File: config.mk
export PLATFORM = asap7
export DESIGN_NAME = lcd_cmd_dispatcher
export DESIGN_NICKNAME = d
export VERILOG_FILES = /design/src/rtl/lcd_cmd_dispatcher.sv
export SDC_FILE = /design/constraint.sdc
export NUM_CORES = 1
export LEC_CHECK = 0
export BUFFER_PORTS_ARGS = -buffer_cell BUFx2_ASAP7_75t_R
export CAP_MARGIN = 15
export CELL_PAD_IN_SITES_DETAIL_PLACEMENT = 1
export CELL_PAD_IN_SITES_GLOBAL_PLACEMENT = 1
export CORE_AREA = 1 1 9.8 11.8
export CORNER = BC
export CTS_CLUSTER_DIAMETER = 20
export DETAILED_ROUTE_END_ITERATION = 10
export DIE_AREA = 0 0 10.8 12.8
export PLACE_DENSITY = 0.77
export SYNTH_ARGS = -nofsm -noshare
export SYNTH_HDL_FRONTEND = slang
export SYNTH_SLANG_ARGS = --single-unit
File: constraint.sdc
# times in ps, capacitances in fF
create_clock -name clk -period 290 [get_ports clk]
set_input_delay 43.5 -clock clk [delete_from_list [all_inputs] [get_ports clk]]
set_output_delay 43.5 -clock clk [all_outputs]
set_load 2 [all_outputs]
File: src/rtl/lcd_cmd_dispatcher.sv
// lcd_cmd_dispatcher: buffers host commands and issues them to the LCD controller when it is idle.
// Define LCD_DISP_STATS_EN to build the saturating issued_cnt counter.
module lcd_cmd_dispatcher #(
  parameter int DEPTH = 8,
  parameter int CNT_W = 4
) (
  input  logic             clk,
  input  logic             reset,
  input  logic [3:0]       in_cmd,
  input  logic             in_valid,
  output logic             in_ready,
  output logic [3:0]       cmd,
  output logic             cmd_valid,
  input  logic             busy,
  input  logic             done,
  output logic [CNT_W-1:0] fifo_count,
  output logic             seq_done,
  output logic [7:0]       issued_cnt
);
  localparam int AW = $clog2(DEPTH);
  typedef enum logic [1:0] {IDLE, GUARD, WAIT_DONE, FIN} state_t;
  state_t state, state_nx;
  logic [3:0] mem [DEPTH];
  logic [AW-1:0] wr_ptr, rd_ptr;
  logic [3:0] head;
  logic push, pop, issue, flush, full, empty;
  assign full = fifo_count == CNT_W'(DEPTH);
  assign empty = fifo_count == '0;
  assign head = mem[rd_ptr];
  assign in_ready = !full && state != FIN;
  assign push = in_valid && in_ready;
  always_comb begin
    pop = state == IDLE && !empty && !busy;
    issue = pop && head < 4'd12;
    flush = state == WAIT_DONE && done;
    state_nx = state == GUARD ? IDLE : flush ? FIN : !issue ? state : head == 4'd0 ? WAIT_DONE : GUARD;
  end
  always_ff @(posedge clk) begin
    if (reset) begin
      state <= IDLE;
      cmd <= '0;
      cmd_valid <= 1'b0;
      seq_done <= 1'b0;
    end else begin
      state <= state_nx;
      cmd_valid <= issue;
      if (issue) cmd <= head;
      if (flush) seq_done <= 1'b1;
    end
  end
  // Entering FIN drops whatever is still queued, including a push in the same cycle.
  always_ff @(posedge clk) begin
    if (reset || flush) begin
      wr_ptr <= '0;
      rd_ptr <= '0;
      fifo_count <= '0;
    end else begin
      if (push) wr_ptr <= wr_ptr + AW'(1);
      if (pop) rd_ptr <= rd_ptr + AW'(1);
      fifo_count <= fifo_count + CNT_W'(push) - CNT_W'(pop);
    end
  end
  always_ff @(posedge clk) if (push) mem[wr_ptr] <= in_cmd;
`ifdef LCD_DISP_STATS_EN
  always_ff @(posedge clk) begin
    if (reset) issued_cnt <= '0;
    else if (issue && issued_cnt != 8'hFF) issued_cnt <= issued_cnt + 8'd1;
  end
`else
  assign issued_cnt = '0;
`endif
endmodule

==> Word level (Yosys, flattened, before mapping) <==
Memories as Yosys holds them, arrays and structs flattened. A register that Yosys moved wholly into a read port is not among the register bits.
Cells that the tools add are included.
{ "word_totals": {"output_inout_bits": 19, "regBits": 18, "inputBits": 9, "mem_count": 1, "ram_bits": 32, "elab_cells": 39} }
{ "memory_table": {"columns": ["name", "depth", "width", "read_ports", "rd_clocked_by_memory_dff", "write_ports", "line_no", "source"], "rows": [
  ["mem", 8, 4, 1, 1, 1, "23", "logic [3:0] mem [DEPTH];"]
]} }
{ "op_classes": {"reduce_logical": 15, "n_lt_le_gt_ge": 1, "add_sub_neg": 4, "n_eq_ne": 4, "n_mux": 7} }
{ "op_table": {"columns": ["cell", "n"], "rows": [
  ["$logic_not A4 Y1", 2],
  ["$add A3 B1 Y3 const B", 2],
  ["$logic_and A1 B1 Y1", 6],
  ["$mux W2", 3],
  ["$mux W3", 2],
  ["$add A4 B1 Y4", 1],
  ["$eq A4 B4 Y1 const B", 1],
  ["$lt A4 B4 Y1 const B", 1],
  ["$sub A4 B1 Y4", 1],
  ["$logic_not A1 Y1", 3],
  ["$eq A2 B1 Y1 const B", 1],
  ["$eq A2 B2 Y1 const B", 1],
  ["$logic_not A2 Y1", 1],
  ["$mux W1", 2],
  ["$ne A2 B2 Y1 const B", 1],
  ["$reduce_bool A2 Y1", 1],
  ["$reduce_or A2 Y1", 1],
  ["$logic_or A1 B1 Y1", 1]
]} }

==> Logic depth before layout (Yosys ltp) <==
Gate-level depths: netlist of the first run.
{ "depth": {"word_depth": 7, "mapped_depth": 9} }

==> Least setup slack after synthesis of the first run <==
OpenSTA, ideal clock, no wires.
{ "synth_path": {"path_kind": "reg-to-reg", "startpoint": "register fifo_count[2]", "endpoint": "register fifo_count[2]", "arrival_time_ps": 222.0, "setup_slack_ps": 53.0, "n_path_buf": 1, "stages_incl_launch_ff": 10, "synth_period_minus_slack_ps": 237.0, "cell_sequence": "DFFHQNx1 NAND3x1 OA211x2 BUFx3 XOR2x2 OR2x2 FAx1 XNOR2x2 XNOR2x2 AND2x2"} }
{ "synth_between": {"elab_chain_cells": 6, "word_cells_on_any_way": 10, "classes_between": "add/sub: 2; eq/ne: 1; reduce/logical: 7"} }
{ "synth_lines": {"columns": ["item", "line_no", "source"], "rows": [
  ["start: declaration", "16", "output logic [CNT_W-1:0] fifo_count,"],
  ["start signal: assignment", "60", "fifo_count <= fifo_count + CNT_W'(push) - CNT_W'(pop);"],
  ["$eq A4 B4 Y1", "27", "assign full = fifo_count == CNT_W'(DEPTH);"],
  ["$logic_not A1 Y1", "30", "assign in_ready = !full && state != FIN;"],
  ["$logic_and A1 B1 Y1", "30", null],
  ["$logic_and A1 B1 Y1", "31", "assign push = in_valid && in_ready;"],
  ["$add A4 B1 Y4", "60", null],
  ["$sub A4 B1 Y4 *", "60", null]
]} }
Mark *: on every way between the ends. The rest lies on a longest branch, timed or not.
A chain may end at the register's enable or synchronous reset.

==> Final worst setup path of the first run <==
Ends and elaborated chain as after synthesis.

==> results of run 1 <==
layout make-up:
class / instances / area [sq um] / share of cell area
Sequential cell: 53 / 15.5 / 0.396
Multi-Input combinational cell: 177 / 17.7 / 0.453
Clock inverter: 1 / 0.0729 / 0.00187
Tap cell: 78 / 2.27 / 0.0583
Inverter: 24 / 1.05 / 0.0269
Clock buffer: 7 / 0.554 / 0.0142
Timing Repair Buffer: 21 / 1.56 / 0.0400
Tie cell: 8 / 0.350 / 0.00897
worst max-delay path: cells and delay by family, from the launching register on:
kind,cells,cell delay [ps]
fa+ha+maj,1,17
xor+xnor,3,73
flops,1,53
compound gates,1,33
simple gates,3,54
registers in the layout (all words and copies together), names as in the netlist, named ones only:
| register | count |
|---|---|
| fifo_count | 4 |
| seq_done | 1 |
| mem | 32 |
| cmd | 4 |
| rd_ptr | 3 |
| wr_ptr | 3 |
| cmd_valid | 1 |
| state | 2 |
through the flow:
stage / hold WS (ps) / instance area, sq um / cells / util
2_1_floorplan: 38.8 / 36.4 / 285 / -
3_3_place_gp: 45.0 / 38.4 / 361 / 0.417
3_5_place_dp: 45.4 / 38.4 / 361 / 0.417
4_1_cts: 7.21 / 39.0 / 369 / 0.423
5_1_grt: 6.99 / 39.0 / 369 / 0.423
6_report: 8.81 / 39.0 / 369 / 0.423
power by group through the flow:
stage	clock, mW	sequential, mW	combinational [mW]
after floorplan	0	0.524	0.442
after global placement	0	0.532	0.484
after detailed placement	0	0.534	0.490
after CTS	0.127	0.522	0.492
after global routing	0.134	0.528	0.513
final	0.124	0.521	0.488
worst max-delay path by stage:
stage          slack (ps)       endpoint          start  cells after the start
6_report               53  fifo_count[2]  fifo_count[2]                      8
5_1_grt                44  fifo_count[2]  fifo_count[2]                      8
4_1_cts                52  fifo_count[2]  fifo_count[2]                      8
3_5_place_dp           50  fifo_count[2]  fifo_count[2]                      8
3_3_place_gp           54  fifo_count[2]  fifo_count[2]                      8
2_1_floorplan          53  fifo_count[2]  fifo_count[2]                      9
layout by cell type, fill, tap and decap left out, types with 2 or more instances in the layout:
cell type	instances
OR3x1	10
OA211x2	13
DFFHQNx1	53
AO21x1	17
AND3x1	9
OA21x2	19
TIELOx1	8
XOR2x2	3
AOI21x1	2
XNOR2x2	5
NOR2x1	20
BUFx3	2
AND2x2	18
AO33x2	4
OAI21x1	4
OR2x2	4
OR4x1	2
INVx1	24
NAND2x1	40
BUFx2	25
cell families (layout without fill, tap and decap cells):
family                   count (synthesis)  after routing  share of synthesized area
other                                    1              8                    0.00121
AND/OR/NAND/NOR                        106            106                      0.261
adder cells (fa/ha/maj)                  1              1                    0.00565
XOR/XNOR                                 8              8                     0.0355
flip-flops                              53             53                      0.428
AO/OA/AOI/OAI                           62             62                      0.188
buffers and inverters                   47             53                     0.0811
per-layer routing:
layer	track usage	up-vias
M1	-	919
M2	0.121	1129
M3	0.113	71
M4	0.0132	23
M5	0.0189	0
M6	0	0
M7	0	-
==> reports/results.txt, run 1 <==
status: finished, final reports clean
Slew Limit Fails: 0
relative slew slack: 0.715
Sequential Power Share: 0.460
FF+latch count, synth: 53
crit-path cells: NAND3x1, OA211x2, XOR2x2, OR2x2, FAx1, XNOR2x2, XNOR2x2, AND2x2
Slew @ Worst Pin: 91.3 ps
first-pass GRT wire length: 968 um
Synth top area share: 0.428
FP Rows: 39
crit-path max cell delay: 53 ps
Clk pin slew, worst setup/hold paths: 33 ps
Crit path top cell by count: XNOR2x2
count leader, synth: DFFHQNx1
number of fill cells: 577
Tot GR Track Use: 0.0546
PwrDens: 29,100 mW/mm^2
clk sink count: 53
IO buf count: 19
Worst Skew: 4.53 ps
Longest Clk Path Bufs: 2
setup total negative slack: 0 ps
Die Area: 138 sq um
pin count of the biggest net entering global routing: 21
core area: 92.1 sq um
CP max-delay cell: DFFHQNx1
most frequent cells after synthesis: 53 x DFFHQNx1, 40 x NAND2x1, 24 x INVx1, 20 x NOR2x1
Int Pwr: 0.756 mW
CTS Buf Count: 5
Comb power frac: 0.431
vias in the first global route: 2,131
CTS tree: built
Tmin final: 237 ps
Post-CTS Hold Buffers: 0
setup ws final: 53.2 ps
max cap viols: 0
Starting Density: 0.392
wire length on M3: 296 um
post-route ant nets: 0
Synth Instances: 278
Post-Syn Area per Cell: 0.130 sq um
DRC Markers: 0
Primary FF master, synth: DFFHQNx1
Final setup viols: 0
Vias: 2,142
element type at the critical path end: register
Sw Share: 0.333
synth warn: 1
worst hold start: reset
Placer Congestion: 0.503
Worst R2R Setup Slack: 53 ps
DR vias/cell: 5.80
Fin. Hold Viols: 0
antenna cells: 0
asr flop ratio synth: 0
fin crit share: 0.817
Yosys top cell by area: DFFHQNx1
HPWL after DPL: 456 um
DRC violation total after the first TritonRoute iteration: 28
layout cell share with drive strength beyond 1: 0.330
I/O pin count: 28
synthesized area: 36.1 sq um
Area contributors post-synth: DFFHQNx1 43%, NAND2x1 9.7%, OA21x2 5.4%, NOR2x1 4.8%, AND2x2 4.4%
post-CTS sizing: 0
post-synthesis sequential area ratio: 0.428
R2R depth: 8
maximum VDD drop: 6.42 mV
RSZ-0062 raised after global routing: no
# H-tree levels: 2
Startpoint Class: register
Clock Latency Late Sink: 43 ps
Hold Path Cell Cnt: 2
total chip power: 1.13 mW
Layout Nets: 300
Top Layer Used: M5
P_sw: 0.377 mW
M2 Routed Length: 245 um
Crit Path Category: register to register
postcts setup bufs: 0
Die H: 12.8 um
Leak: 24.1 nW
RR Endpoint: fifo_count[2]
Max Clk Rate: 4.22 GHz
Area Overhead vs Synth: 7.99%
Reg2Reg Launch Point: fifo_count[2]
hold path endpoint: state[1]
WL M4: 29 um
routed wire length: 589 um
count of cell types in the netlist: 29
Clk network pwr share: 0.109
CP Max Fanout: 8
number of detailed-route iterations in the first pass: 2
die width: 10.8 um
HP Class: input port to register
Overflow after GRT: 0
DP Worst Slack: 50.1 ps
Crit path arrival time: 274 ps
CP Data Required Time: 327 ps
DR WL/cell: 1.60 um
clock root cell: BUFx2
Note: power is estimated with default switching activity, not from simulation.
==> inputs of run 2 (changes only) <==
- ABC_AREA: default -> 1
- CORE_AREA: 1 1 9.8 11.8 -> 1 1 10.2 12.2
- DIE_AREA: 0 0 10.8 12.8 -> 0 0 11.2 13.2
- PLACE_DENSITY: 0.77 -> 0.8
- clock period: 290 -> 205 ps (I/O delays scaled with it)
==> reports/results.txt, run 2 <==
crit-path cells: AND3x1, AOI21x1, NAND2x2, AND2x6, OAI21x1, FAx1, AND2x2, OA21x2
Tot GR Track Use: 0.0560
Vias: 2,409
routed wire length: 627 um
crit-path max cell delay: 46 ps
HP Class: input port to register
count leader, synth: DFFHQNx1
Clk pin slew, worst setup/hold paths: 22 ps
relative slew slack: 0.782
final core utilization: 0.441
DRC Markers: 0
Clock Latency Late Sink: 45 ps
commonest non-fill, non-tap cell in the layout: DFFHQNx1
fin crit share: 0.958
Die H: 13.2 um
I/O pin count: 28
Final Instance Count excl. Fillers: 440
first-pass GRT wire length: 1090 um
Leak: 27.9 nW
die width: 11.2 um
clk sink count: 53
Worst Skew: 3.24 ps
WL M4: 17 um
Synth top area share: 0.391
Starting Density: 0.392
Layout Nets: 367
Post-Syn Area per Cell: 0.122 sq um
Final setup viols: 0
number of detailed-route iterations in the first pass: 2
maximum VDD drop: 8.36 mV
asr flop ratio synth: 0
wire length on M3: 331 um
Top reg by flops: mem
Longest Clk Path Bufs: 2
Fin. Hold Viols: 0
count of cell types in the netlist: 25
CP max-delay cell: DFFHQNx1
CP Max Fanout: 5
PwrDens: 39,800 mW/mm^2
post-route ant nets: 0
Max Clk Rate: 5.09 GHz
Area Overhead vs Synth: 12.8%
Crit path arrival time: 235 ps
number of flip-flops under the largest register name: 32
status: finished, final reports clean
Area contributors post-synth: DFFHQNx1 39%, NAND2x1 9.5%, OAI21x1 8.8%, NOR2x1 8.2%, INVx1 5.1%
Slew Limit Fails: 0
Tmin final: 196 ps
FP Rows: 41
# H-tree levels: 2
Startpoint Class: register
synth warn: 1
HPWL after DPL: 512 um
max cap viols: 0
DR vias/cell: 5.48
FF+latch count, synth: 53
RSZ-0062 raised after global routing: no
synthesized area: 39.6 sq um
clock root cell: BUFx4
Die Area: 148 sq um
Synth Instances: 324
CTS Buf Count: 5
Primary FF master, synth: DFFHQNx1
core area: 101 sq um
number of fill cells: 679
element type at the critical path end: register
vias in the first global route: 2,554
Top Layer Used: M5
Placer Congestion: 0.506
DRC violation total after the first TritonRoute iteration: 39
layout cell share with drive strength beyond 1: 0.282
IO buf count: 19
DR WL/cell: 1.43 um
Yosys top cell by area: DFFHQNx1
CTS tree: built
Slew @ Worst Pin: 69.7 ps
Crit Path Category: register to register
M2 Routed Length: 252 um
worst hold slack: 3.25 ps
Overflow after GRT: 0
CP Data Required Time: 244 ps
DP Cell Count: 429
largest registers: mem x32, cmd x4, fifo_count x4
total chip power: 1.77 mW
antenna cells: 0
post-synthesis sequential area ratio: 0.391
most frequent cells after synthesis: 53 x DFFHQNx1, 46 x INVx1, 43 x NAND2x1, 37 x NOR2x1, 30 x OAI21x1
most frequent cells in the layout: 53 x DFFHQNx1, 46 x INVx1, 43 x NAND2x1, 37 x NOR2x1, 30 x OAI21x1
pin count of the biggest net entering global routing: 16
-- run 2: what timing repair did --
| item | CTS | global route |
|---|---|---|
| hold buffers | 0 | 1 |
| setup endpoints to repair | 0 | 2 |
| gates resized for setup | 0 | 0 |
| endpoints found under the hold margin | 0 | 1 |
| setup buffers | 0 | 2 |
-- run 2: area by class of cell --
cell class / count / area, sq um / share of cell area
multi-input combinational: 201 / 20.1 / 0.450
tie: 8 / 0.350 / 0.00785
clock buffer: 8 / 0.977 / 0.0219
sequential: 53 / 15.5 / 0.347
timing repair buffer: 35 / 2.89 / 0.0647
tap: 82 / 2.39 / 0.0536
inverter: 53 / 2.45 / 0.0549
-- run 2: final timing paths --
path	from	to	slack (ps)	cells past startpoint
worst min-delay path	in_cmd[1]	mem[1][1]	3	2
worst min register to register	rd_ptr[2]	register	41	1
worst max-delay path	fifo_count[0]	fifo_count[2]	9	8
worst max register to register	fifo_count[0]	fifo_count[2]	9	8
-- run 2: per-layer routing --
metal / vias up / track usage
M1: 1051 / -
M2: 1282 / 0.111
M3: 49 / 0.121
M4: 27 / 0.0146
M5: 0 / 0.0251
M6: 0 / 0
M7: - / 0
-- run 2: per-stage QoR --
step / setup WS [ps] / setup TNS [ps] / instance area (sq um)
global route: 2.16 / 0 / 44.6
floorplan: -6.69 / -10.7 / 39.9
CTS: 7.33 / 0 / 44.4
global placement: 5.82 / 0 / 43.4
finish: 8.62 / 0 / 44.6
detailed placement: 4.26 / 0 / 43.4
-- run 2: critical path, delay by kind of cell (launching register included) --
kind                     cells  cell delay, ps
AO/OA/AOI/OAI                3              38
adder cells (fa/ha/maj)      1              23
flip-flops                   1              46
AND/OR/NAND/NOR              4              83
-- run 2: kinds of logic after synthesis --
logic type,synth area share
xor+xnor,0.00405
simple gates,0.281
fa+ha+maj,0.00516
flops,0.391
buf+inv,0.100
compound gates,0.218
other cells,0.00111
-- run 2: report_power, final --
group / internal [mW] / switching (mW) / total, mW / leakage (nW)
Clock: 0.115 / 0.124 / 0.239 / 0.783
Sequential: 0.628 / 0.0678 / 0.696 / 8.38
Combinational: 0.362 / 0.478 / 0.840 / 18.7
